===== src/rtl/uart_tx_pkg.sv =====
// Shared definitions for the UART blocks: state encodings,
// default line parameters and the bit-period helper.
package uart_tx_pkg;

    localparam int DEF_CLOCK_SPEED = 100_000_000;
    localparam int DEF_BAUD_RATE   = 9600;

    // Encodings are shared with uart_rx; keep them stable.
    typedef enum logic [3:0] {
        ST_START = 4'h0,
        ST_D0    = 4'h1,
        ST_D1    = 4'h2,
        ST_D2    = 4'h3,
        ST_D3    = 4'h4,
        ST_D4    = 4'h5,
        ST_D5    = 4'h6,
        ST_D6    = 4'h7,
        ST_D7    = 4'h8,
        ST_STOP  = 4'hA,
        ST_IDLE  = 4'hF
    } state_t;

    function automatic int clocks_per_bit(
        input int clk_hz,
        input int baud
    );
        return (clk_hz / baud) + 1;
    endfunction

endpackage


===== src/rtl/uart_baud_gen.sv =====
// Bit-period counter: runs while enabled, pulses bit_tick on the
// terminal count and wraps to zero. Held at zero while disabled.
module uart_baud_gen #(
    parameter int CLOCKS_PER_BIT = 10417
) (
    input  logic clk,
    input  logic rst,
    input  logic en,
    output logic bit_tick
);

    localparam int CNT_W =
        (CLOCKS_PER_BIT > 1) ? $clog2(CLOCKS_PER_BIT) : 1;
    localparam logic [CNT_W-1:0] LAST = CNT_W'(CLOCKS_PER_BIT - 1);

    logic [CNT_W-1:0] count;

    always_ff @(posedge clk or posedge rst) begin
        if (rst) begin
            count <= '0;
        end else if (!en || count == LAST) begin
            count <= '0;
        end else begin
            count <= count + 1'b1;
        end
    end

    assign bit_tick = en && (count == LAST);

endmodule


===== src/rtl/uart_tx.sv =====
// 8N1 UART transmitter: valid/ready byte input, LSB-first serial
// output on a registered txd, configurable 1 or 2 stop bits.
module uart_tx
    import uart_tx_pkg::*;
#(
    parameter int CLOCK_SPEED = DEF_CLOCK_SPEED,
    parameter int BAUD_RATE   = DEF_BAUD_RATE,
    parameter int STOP_BITS   = 1
) (
    input  logic       clk,
    input  logic       rst,
    input  logic [7:0] tx_data,
    input  logic       tx_valid,
    output logic       tx_ready,
    output logic       txd,
    output logic       tx_busy
);

    localparam int CLOCKS_PER_BIT =
        clocks_per_bit(CLOCK_SPEED, BAUD_RATE);

    state_t     state;
    logic [7:0] shreg;
    logic       stop_cnt;
    logic       bit_tick;
    logic       baud_en;
    logic       last_stop;

    assign tx_ready  = (state == ST_IDLE);
    assign baud_en   = (state != ST_IDLE);
    assign last_stop = (stop_cnt == 1'(STOP_BITS - 1));

    uart_baud_gen #(
        .CLOCKS_PER_BIT(CLOCKS_PER_BIT)
    ) u_baud (
        .clk     (clk),
        .rst     (rst),
        .en      (baud_en),
        .bit_tick(bit_tick)
    );

    always_ff @(posedge clk or posedge rst) begin
        if (rst) begin
            state    <= ST_IDLE;
            shreg    <= '0;
            txd      <= 1'b1;
            tx_busy  <= 1'b0;
            stop_cnt <= 1'b0;
        end else begin
            case (state)
                ST_IDLE: begin
                    if (tx_valid) begin
                        shreg   <= tx_data;
                        state   <= ST_START;
                        txd     <= 1'b0;
                        tx_busy <= 1'b1;
                    end
                end
                ST_START, ST_D0, ST_D1, ST_D2,
                ST_D3, ST_D4, ST_D5, ST_D6: begin
                    // txd carries the bit leaving the shifter
                    if (bit_tick) begin
                        state <= state_t'(state + 4'd1);
                        txd   <= shreg[0];
                        shreg <= shreg >> 1;
                    end
                end
                ST_D7: begin
                    if (bit_tick) begin
                        state    <= ST_STOP;
                        txd      <= 1'b1;
                        shreg    <= shreg >> 1;
                        stop_cnt <= 1'b0;
                    end
                end
                ST_STOP: begin
                    if (bit_tick) begin
                        if (last_stop) begin
                            state    <= ST_IDLE;
                            tx_busy  <= 1'b0;
                            stop_cnt <= 1'b0;
                        end else begin
                            stop_cnt <= stop_cnt + 1'b1;
                        end
                    end
                end
                default: begin
                    state    <= ST_IDLE;
                    shreg    <= '0;
                    txd      <= 1'b1;
                    tx_busy  <= 1'b0;
                    stop_cnt <= 1'b0;
                end
            endcase
        end
    end

endmodule


===== config.mk =====
export PLATFORM = asap7
export DESIGN_NAME = uart_tx
export DESIGN_NICKNAME = d
export VERILOG_FILES = /design/src/rtl/uart_tx_pkg.sv /design/src/rtl/uart_baud_gen.sv /design/src/rtl/uart_tx.sv
export SDC_FILE = /design/constraint.sdc
export NUM_CORES = 1
export LEC_CHECK = 0
export BUFFER_PORTS_ARGS = -buffer_cell BUFx2_ASAP7_75t_R
export CAP_MARGIN = 20
export CORE_UTILIZATION = 40
export CORNER = WC
export DETAILED_ROUTE_END_ITERATION = 10
export GPL_TIMING_DRIVEN = 0
export PLACE_DENSITY = 0.63
export SLEW_MARGIN = 10
export SYNTH_ARGS = -nofsm -noshare
export SYNTH_HDL_FRONTEND = slang
export SYNTH_HIERARCHICAL = 1
export SYNTH_MINIMUM_KEEP_SIZE = 0
export SYNTH_SLANG_ARGS = --single-unit

===== constraint.sdc =====
# times in ps, capacitances in fF
create_clock -name clk -period 700 [get_ports clk]
set_input_delay 105 -clock clk [delete_from_list [all_inputs] [get_ports clk]]
set_output_delay 105 -clock clk [all_outputs]
set_load 2 [all_outputs]

==> results of run 1 <==
[cells in the mapped netlist (all sizes together)]
cell / count
XNOR2: 2
NOR2: 3
XOR2: 2
OR2: 1
TIEHI: 2
AND2: 6
NAND2: 9
BUF: 9
OR3: 8
OA21: 5
OR4: 7
AOI211: 2
OR5: 2
MAJ: 1
OA31: 1
AND3: 10
DFFASRHQN: 28
OA211: 2
AOI21: 12
INV: 27
AOI221: 7
AO21: 5
AO221: 1
OAI21: 5
[cells by family after synthesis]
kind of cell | count (synthesis)
XOR/XNOR | 4
AND/OR/NAND/NOR | 46
AO/OA/AOI/OAI | 40
other | 2
flip-flops | 28
adder cells (fa/ha/maj) | 1
buffers and inverters | 36
[through the flow]
step / util [%] / worst slack, ps
2_1_floorplan: - / 152
3_3_place_gp: 47.5 / 113
3_5_place_dp: 47.5 / 110
4_1_cts: 48.2 / 95.5
5_1_grt: 48.2 / 69.4
6_report: 48.2 / 98.2
[where the power goes]
part / total [mW] / internal (mW) / switching (mW)
Clock: 0.0181 / 0.00725 / 0.0108
Combinational: 0.0751 / 0.0368 / 0.0381
Sequential: 0.0664 / 0.0540 / 0.0124
[layer usage]
metal  vias up  routed length [um]  global-route usage (%)  part of all wire, %
M3          76                 172                    9.97                   47
M2         828                 154                    12.6                   42
M7           -                   0                       0                    0
M1         588                   -                       -                    -
M5           0                   9                    1.83                  2.4
M4           9                  32                    1.40                  8.7
M6           0                   0                       0                    0
[registers in the layout (all words and copies together), names as in the netlist]
name,count
shreg,8
u_baud/count,14
txd,1
state,4
tx_busy,1
[cell usage in the layout, fill, tap and decap left out]
cell type and instances:
BUFx6f 2, AND3x1 9, AND3x2 1, BUFx2 18, XNOR2x1 1, OAI21x1 5, OR2x4 1, OR4x2 1
OR3x1 8, DFFASRHQNx1 28, AOI221x1 7, OA31x2 1, BUFx16f 1, MAJx2 1, NAND2x1 9, OA211x2 2
OR4x1 6, AOI21x1 12, XNOR2x2 1, AOI211x1 2, BUFx8 1, AO221x1 1, OA21x2 5, NOR2x1 3
TIEHIx1 28, BUFx4f 1, BUFx3 2, AND2x4 1, AO21x1 4, XOR2x2 2, BUFx12f 1, AND2x2 5
OR5x1 2, AO21x2 1, INVx1 27
[worst reg2reg max path, stage by stage, from the launching register on]
cell and delay [ps]:
DFFASRHQNx1 108, BUFx6f 39, OR3x1 58, NOR2x1 38, BUFx16f 42, INVx1 17
INVx1 16, NOR2x1 37, OA21x2 42, OAI21x1 78, BUFx12f 58, AOI21x1 20
AOI21x1 20
[final timing paths]
check	slack [ps]	start	end
max	98	state[1]	shreg[7]
min	49	tx_data[7]	shreg[7]
max reg2reg	98	state[1]	shreg[7]
min reg2reg	81	shreg[6]	shreg[6]
max in group asynchronous	529	rst	state[2]
min in group asynchronous	61	rst	u_baud/count[4]
[layout make-up]
class / instances / area, um^2 / area share [%]
buffer: 9 / 1.31 / 4.73
clock buffer: 4 / 0.394 / 1.42
inverter: 27 / 1.18 / 4.26
multi-input combinational: 91 / 10.4 / 37.6
sequential: 28 / 10.6 / 38.3
tap: 56 / 1.63 / 5.89
tie: 28 / 1.22 / 4.42
timing repair buffer: 13 / 0.948 / 3.42
==> results.cfg, run 1 <==
[outcome]
outcome = completed

[final_layout]
areaGrowthSynthToFinish_pct = 17.4
drive_gt1_share_pct = 24.0
n_antenna_cell = 0
design_area_um2 = 27.7
layout.cells.non_filler = 256
nets = 212
filler_cell_count = 314

[synth]
synthXorXnorAreaFrac_pct = 2.78
yosys.area.top_type = DFFASRHQNx1
netlist_area_um2 = 23.6
synthCells = 157
synth_simple_gate_area_share_pct = 18.2
seq_area_frac_synth_pct = 45.0
synth_compound_area_share_pct = 22.5
syn_area_per_cell_um2 = 0.150
synthAdderAreaFrac_pct = 0.556
ys_top_cells_by_area = DFFASRHQNx1 (45%), AOI221x1 (6.1%), AOI21x1 (5.9%), INVx1 (5.0%), AND3x1 (3.3%)
synth_warnings = 33
ys_seq_elements = 28
yosysUniqueCellTypes = 34
synth_top_area_share_pct = 45.0
synth_comb_area_leader = compound AO/OA/AOI/OAI gates

[worst_setup_path]
crit_arrival_ps = 651
required_ps = 749
critical_path.max_stage_delay_ps = 108
end_kind = flip-flop
crit_chain = BUFx6f, OR3x1, NOR2x1, BUFx16f, INVx1, INVx1, NOR2x1, OA21x2, OAI21x1, BUFx12f, AOI21x1, AOI21x1
criticalPathCategory = flip-flop to flip-flop
crit_family = buffers and inverters
cp_max_fo = 10
path_depth = 12
reg2reg_depth = 12
critPathLaunchType = flip-flop
cp_slowest_cell = DFFASRHQNx1
worst-path-buf-inv = 5

[cts]
cts_buffer_depth = 2
post_cts_resized = 0
path_clk_slew_ps = 74
clk_latency_ps = 78
postCtsHoldBufs = 0
cts.htree.levels = 1
cts_setup_buffers = 0
cts_sinks = 28
cts_tree = built
cts_made_buffers = 3
cts_root_buf = BUFx2

[floorplanning]
fp.coreArea_um2 = 57.6
die-area_um2 = 93.7
die_x_um = 9.68
pin_count = 14
die-height_um = 9.68
initial_core_util_pct = 41.0
row_count = 28

[sta]
finalMaxSlewViolations = 0
fmax_mhz = 1660
slew_headroom_pct = 33.8
period_needed_ps = 602
rsz0062_at_grt = no
whs_ps = 49.2
setup-tns-final_ps = 0
fin_crit_sh_pct = 86.0
hold_viol = 0
worst_slew_pin_slew_ps = 212
fin_skew_ps = 10.3
finalSetupViolCount = 0

[route]
vias = 1501
avgViaCountPerCell = 5.86
routed_wl_um = 369
postRouteAntennaNets = 0
wl_per_cell_um = 1.44
drt-initial-drc-count = 53
dr.pass1.iters = 2
drc = 0

[placed_design]
placed_cells = 252
hpwl_um = 278
dpl_cell_area_um2 = 27.3
io_buffers = 13
place_congestion = 0.521

[grt]
first_global_vias = 1356
grt_pass1_wl_um = 616
grt_max_degree = 16
grt_overflow_total = 0
grt_use_total_pct = 5.27

[power]
vdd_drop_max_uv = 1430
total_power_uw = 160
p_per_area_nw_per_um2 = 5750
leakagePower_nw = 271

[run]
maxCapViolCount = 0

[min_path]
holdPathStages = 3
min_path_type = input pin to flip-flop
(Power assumes the default switching activity.)
==> run 2: changes to the inputs <==
--- a/config.mk
+++ b/config.mk
@@ -7,11 +7,13 @@
 export LEC_CHECK = 0
 export BUFFER_PORTS_ARGS = -buffer_cell BUFx2_ASAP7_75t_R
 export CAP_MARGIN = 20
+export CELL_PAD_IN_SITES_DETAIL_PLACEMENT = 1
+export CELL_PAD_IN_SITES_GLOBAL_PLACEMENT = 1
 export CORE_UTILIZATION = 40
 export CORNER = WC
 export DETAILED_ROUTE_END_ITERATION = 10
 export GPL_TIMING_DRIVEN = 0
-export PLACE_DENSITY = 0.63
+export PLACE_DENSITY = 0.75
 export SLEW_MARGIN = 10
 export SYNTH_ARGS = -nofsm -noshare
 export SYNTH_HDL_FRONTEND = slang
==> constraint.sdc (replaced) <==
# times in ps, capacitances in fF
create_clock -name clk -period 507 [get_ports clk]
set_input_delay 76.05 -clock clk [delete_from_list [all_inputs] [get_ports clk]]
set_output_delay 76.05 -clock clk [all_outputs]
set_load 2 [all_outputs]
==> results.cfg, run 2 (synthesis gave the netlist of run 1 again) <==
[outcome]
outcome = completed

[cts]
clk_latency_ps = 76
cts_buffer_depth = 2
cts_made_buffers = 3
postCtsHoldBufs = 0
cts_sinks = 28
cts_tree = built
cts_root_buf = BUFx2
path_clk_slew_ps = 69
cts.htree.levels = 1

[route]
wl_per_cell_um = 1.55
routed_wl_um = 419
routed-wl-m4_um = 23
drt-initial-drc-count = 29
postRouteAntennaNets = 0
avgViaCountPerCell = 5.92
top_layer_used = M5
drc = 0
vias = 1604
m3_length_um = 222
wl_m2_um = 161
dr.pass1.iters = 2

[placed_design]
dp_slack_ps = -63.2
hpwl_um = 317
dpl_cell_area_um2 = 27.5
placed_cells = 252
place_congestion = 0.540
io_buffers = 13

[floorplanning]
row_count = 28
pin_count = 14
die_x_um = 9.68
die-area_um2 = 93.7
fp.coreArea_um2 = 57.6
initial_core_util_pct = 41.0
die-height_um = 9.68

[worst_setup_path]
reg2reg_depth = 9
cp_max_fo = 5
crit_chain = NAND2x1, OR5x1, OR3x1, NOR2x2, OA21x2, OAI21x1, BUFx6f, AOI211x1, AO21x2
required_ps = 559
critical_path.max_stage_delay_ps = 127
cp_slowest_cell = DFFASRHQNx1
critPathLaunchType = flip-flop
criticalPathCategory = flip-flop to flip-flop
crit_arrival_ps = 545
end_kind = flip-flop

[min_path]
min_path_type = input pin to flip-flop
holdPathStages = 3

[grt]
first_global_vias = 1544
grt_max_degree = 15
grt_overflow_total = 0
grt_use_total_pct = 5.77
grt_pass1_wl_um = 679

[power]
leakagePower_nw = 302
total_power_uw = 228
p_per_area_nw_per_um2 = 7880
vdd_drop_max_uv = 1920

[final_layout]
largest_reg_flops = 14
multi_input_area_um2 = 10.5
nets = 228
areaGrowthSynthToFinish_pct = 22.7
mostFrequentLayoutCells = BUFx2 (30), DFFASRHQNx1 (28), TIEHIx1 (28)
drive_gt1_share_pct = 30.7
largest_register = u_baud/count
n_antenna_cell = 0
layout.cells.non_filler = 271
filler_cell_count = 415
utilization_pct = 50.3
layout_commonest_cell = BUFx2
largest_registers = u_baud/count (14), shreg (8), state (4)
design_area_um2 = 29.0
regArea_um2 = 10.6

[sta]
worst_slew_pin_slew_ps = 212
rsz0062_at_grt = yes
fmax_mhz = 2030
fin_skew_ps = 7.61
period_needed_ps = 492
fin_crit_sh_pct = 97.1
hold_viol = 0
finalMaxSlewViolations = 0
finalSetupViolCount = 0
slew_headroom_pct = 33.8
fin_ws_ps = 14.7

[run]
maxCapViolCount = 0
run 2: cell types whose count changed in the layout (fill, tap and decap cells not counted), sizes merged:
cell / change
BUF: +15
run 2: final timing paths:
kind | startpoint | to | slack [ps]
worst max-delay path | u_baud/count[8] | txd | 15
worst min-delay path | tx_data[7] | shreg[7] | 16
worst max register to register | u_baud/count[8] | txd | 15
worst min register to register | shreg[5] | shreg[5] | 81
max in group asynchronous | rst | state[0] | 365
min in group asynchronous | rst | u_baud/count[0] | 37
run 2: metal layers:
layer  global-route usage [%]  up-vias
M4                       1.04       12
M3                       12.3       60
M5                       2.02        0
M7                          0        -
M2                       12.6      913
M6                          0        0
M1                          -      619
run 2: metrics by stage:
stage | hold slack [ps] | TNS (ps)
6_report | 16.4 | 0
3_3_place_gp | 83.6 | -328
4_1_cts | 15.4 | 0
2_1_floorplan | 80.7 | -36.8
3_5_place_dp | 84.7 | -382
5_1_grt | 10.2 | -4.27
run 2: power breakdown:
part | switching [mW] | internal, mW
logic | 0.0574 | 0.0606
clock network | 0.0143 | 0.00483
registers | 0.0163 | 0.0745
run 2: final cells by class:
cell class | instances | share of cell area, %
well taps | 56 | 5.64
inverters | 27 | 4.38
repair buffers | 29 | 7.70
clock buffers | 3 | 0.755
flip-flops and latches | 28 | 36.6
plain buffers | 9 | 4.53
tie cells | 28 | 4.23
multi-input cells | 91 | 36.1
run 2: repair_timing:
action | in CTS | in global routing
hold endpoints to repair | 0 | 0
pin swaps | 1 | 2
setup buffers | 6 | 10
resized for setup | 1 | 1
endpoints found under the setup margin | 9 | 10
run 2: critical path, delay by kind of cell, from the launching register on:
kind / cells / cell delay (ps)
buf+inv: 1 / 37
flops: 1 / 127
compound gates: 4 / 112
simple gates: 4 / 192
==> run 3: changes to the inputs <==
--- a/config.mk
+++ b/config.mk
@@ -5,15 +5,16 @@
 export SDC_FILE = /design/constraint.sdc
 export NUM_CORES = 1
 export LEC_CHECK = 0
-export BUFFER_PORTS_ARGS = -buffer_cell BUFx2_ASAP7_75t_R
 export CAP_MARGIN = 20
 export CELL_PAD_IN_SITES_DETAIL_PLACEMENT = 1
 export CELL_PAD_IN_SITES_GLOBAL_PLACEMENT = 1
+export CORE_ASPECT_RATIO = 1.5
 export CORE_UTILIZATION = 40
 export CORNER = WC
 export DETAILED_ROUTE_END_ITERATION = 10
+export DONT_BUFFER_PORTS = 1
 export GPL_TIMING_DRIVEN = 0
-export PLACE_DENSITY = 0.75
+export PLACE_DENSITY = 0.73
 export SLEW_MARGIN = 10
 export SYNTH_ARGS = -nofsm -noshare
 export SYNTH_HDL_FRONTEND = slang
==> results.cfg, run 3 (synthesis gave the netlist of run 1 again) <==
[final_layout]
n_antenna_cell = 0
drive_gt1_share_pct = 29.9
areaGrowthSynthToFinish_pct = 23.0
largest_registers = u_baud/count (14), shreg (8), state (4)
mostFrequentLayoutCells = BUFx2 (28), DFFASRHQNx1 (28), TIEHIx1 (28)
utilization_pct = 50.9
nets = 223
design_area_um2 = 29.0
largest_reg_flops = 14
filler_cell_count = 387
largest_register = u_baud/count

[sta]
slew_headroom_pct = 31.6
rsz0062_at_grt = yes
period_needed_ps = 499
fin_crit_sh_pct = 98.5
finalMaxSlewViolations = 0
whs_ps = 6.28
worst_slew_pin_slew_ps = 219
fmax_mhz = 2000
finalSetupViolCount = 0
hold_viol = 0
fin_skew_ps = 10.5

[power]
vdd_drop_max_uv = 1360
p_per_area_nw_per_um2 = 7880
total_power_uw = 229
pwr-share-comb_pct = 50.9
p_int_uw = 137
leakagePower_nw = 293
p_switching_uw = 91.2
netSwitchingFraction_pct = 39.9
seqPwrFrac_pct = 39.7
clkPwrFrac_pct = 9.4

[placed_design]
place_congestion = 0.534
dpl_cell_area_um2 = 26.9
hpwl_um = 326
io_buffers = 0

[route]
vias = 1593
routed_wl_um = 456
postRouteAntennaNets = 0
dr.pass1.iters = 4
drc = 0
wl_per_cell_um = 1.63
drt-initial-drc-count = 8
avgViaCountPerCell = 5.71

[run]
maxCapViolCount = 0

[floorplanning]
die_x_um = 8.27
initial_core_util_pct = 41.4
row_count = 34
fp.coreArea_um2 = 57.0
pin_count = 14
die-area_um2 = 94.4
die-height_um = 11.4

[worst_setup_path]
rrSetupSlack_ps = 8
critPathLaunchType = flip-flop
required_ps = 561
crit_arrival_ps = 554
crit-reg2reg-launch = u_baud/count[3]
r2r_end = txd
end_kind = flip-flop
cp_max_fo = 6
criticalPathCategory = flip-flop to flip-flop
reg2reg_depth = 9

[grt]
grt_max_degree = 17
grt_pass1_wl_um = 742
first_global_vias = 1610
grt_overflow_total = 0
grt_use_total_pct = 6.14

[cts]
cts_root_buf = BUFx2
path_clk_slew_ps = 79
cts_tree = built
cts_buffer_depth = 2
cts_made_buffers = 3
clk_latency_ps = 81
cts_sinks = 28
cts.htree.levels = 1

[min_path]
min_path_type = input pin to asynchronous set/reset pin

[outcome]
outcome = completed
run 3: cell count changes in the layout (fill, tap and decap cells not counted), sizes merged:
cell / change
BUF: -5
INV: +1
run 3: worst max path at each step:
stage | startpoint | to | slack, ps | cells after the start
final | u_baud/count[3] | txd | 8 | 9
after global routing | u_baud/count[3] | txd | -3 | 9
after CTS | u_baud/count[4] | txd | 3 | 8
after detailed placement | state[3] | shreg[7] | -67 | 11
after global placement | state[3] | shreg[7] | -57 | 11
after floorplan | state[0] | shreg[7] | -22 | 12
run 3: final cells by class:
type,count,area [um^2],area share [%]
flip-flops and latches,28,10.6,36.6
multi-input cells,91,10.5,36.3
repair buffers,27,2.19,7.53
well taps,68,1.98,6.83
inverters,27,1.27,4.37
tie cells,28,1.22,4.22
plain buffers,6,0.933,3.21
clock buffers,3,0.219,0.753
clock inverters,1,0.0729,0.251
run 3: power by group through the flow:
| stage | Combinational (mW) | Clock (mW) | Sequential, mW |
|---|---|---|---|
| global route | 0.123 | 0.0235 | 0.0929 |
| detailed placement | 0.103 | 0 | 0.0939 |
| global placement | 0.0998 | 0 | 0.0932 |
| finish | 0.116 | 0.0216 | 0.0908 |
| CTS | 0.117 | 0.0218 | 0.0912 |
| floorplan | 0.0933 | 0 | 0.0908 |
run 3: through the flow:
stage,cells,worst slack (ps),setup TNS [ps]
final,279,7.63,0
after global routing,279,-2.91,-2.91
after CTS,274,2.68,0
after detailed placement,251,-67.4,-389
after global placement,251,-57.5,-310
after floorplan,183,-22.1,-36.8
run 3: worst max-delay path, cell delays in order, from the launching register on:
cell         delay (ps)
DFFASRHQNx1         119
NAND2x1              21
OR5x1                84
OR3x1                58
NOR2x2               31
OA21x2               38
OAI21x1              31
BUFx6f               40
AOI211x1             21
AO21x2               30
run 3: repair_timing:
action	CTS	global route
setup buffers	10	5
cloned	1	1
endpoints found under the hold margin	8	7
endpoints found under the setup margin	9	9
hold buffers	8	2
resized for setup	1	0
pin swaps	2	3
run 3: per-layer routing:
metal	wire length, um	vias up	global-route usage, %
M7	0	-	0
M6	0	0	0
M5	12	0	2.03
M4	21	11	1.06
M3	274	42	14.7
M2	148	929	11.5
M1	-	611	-
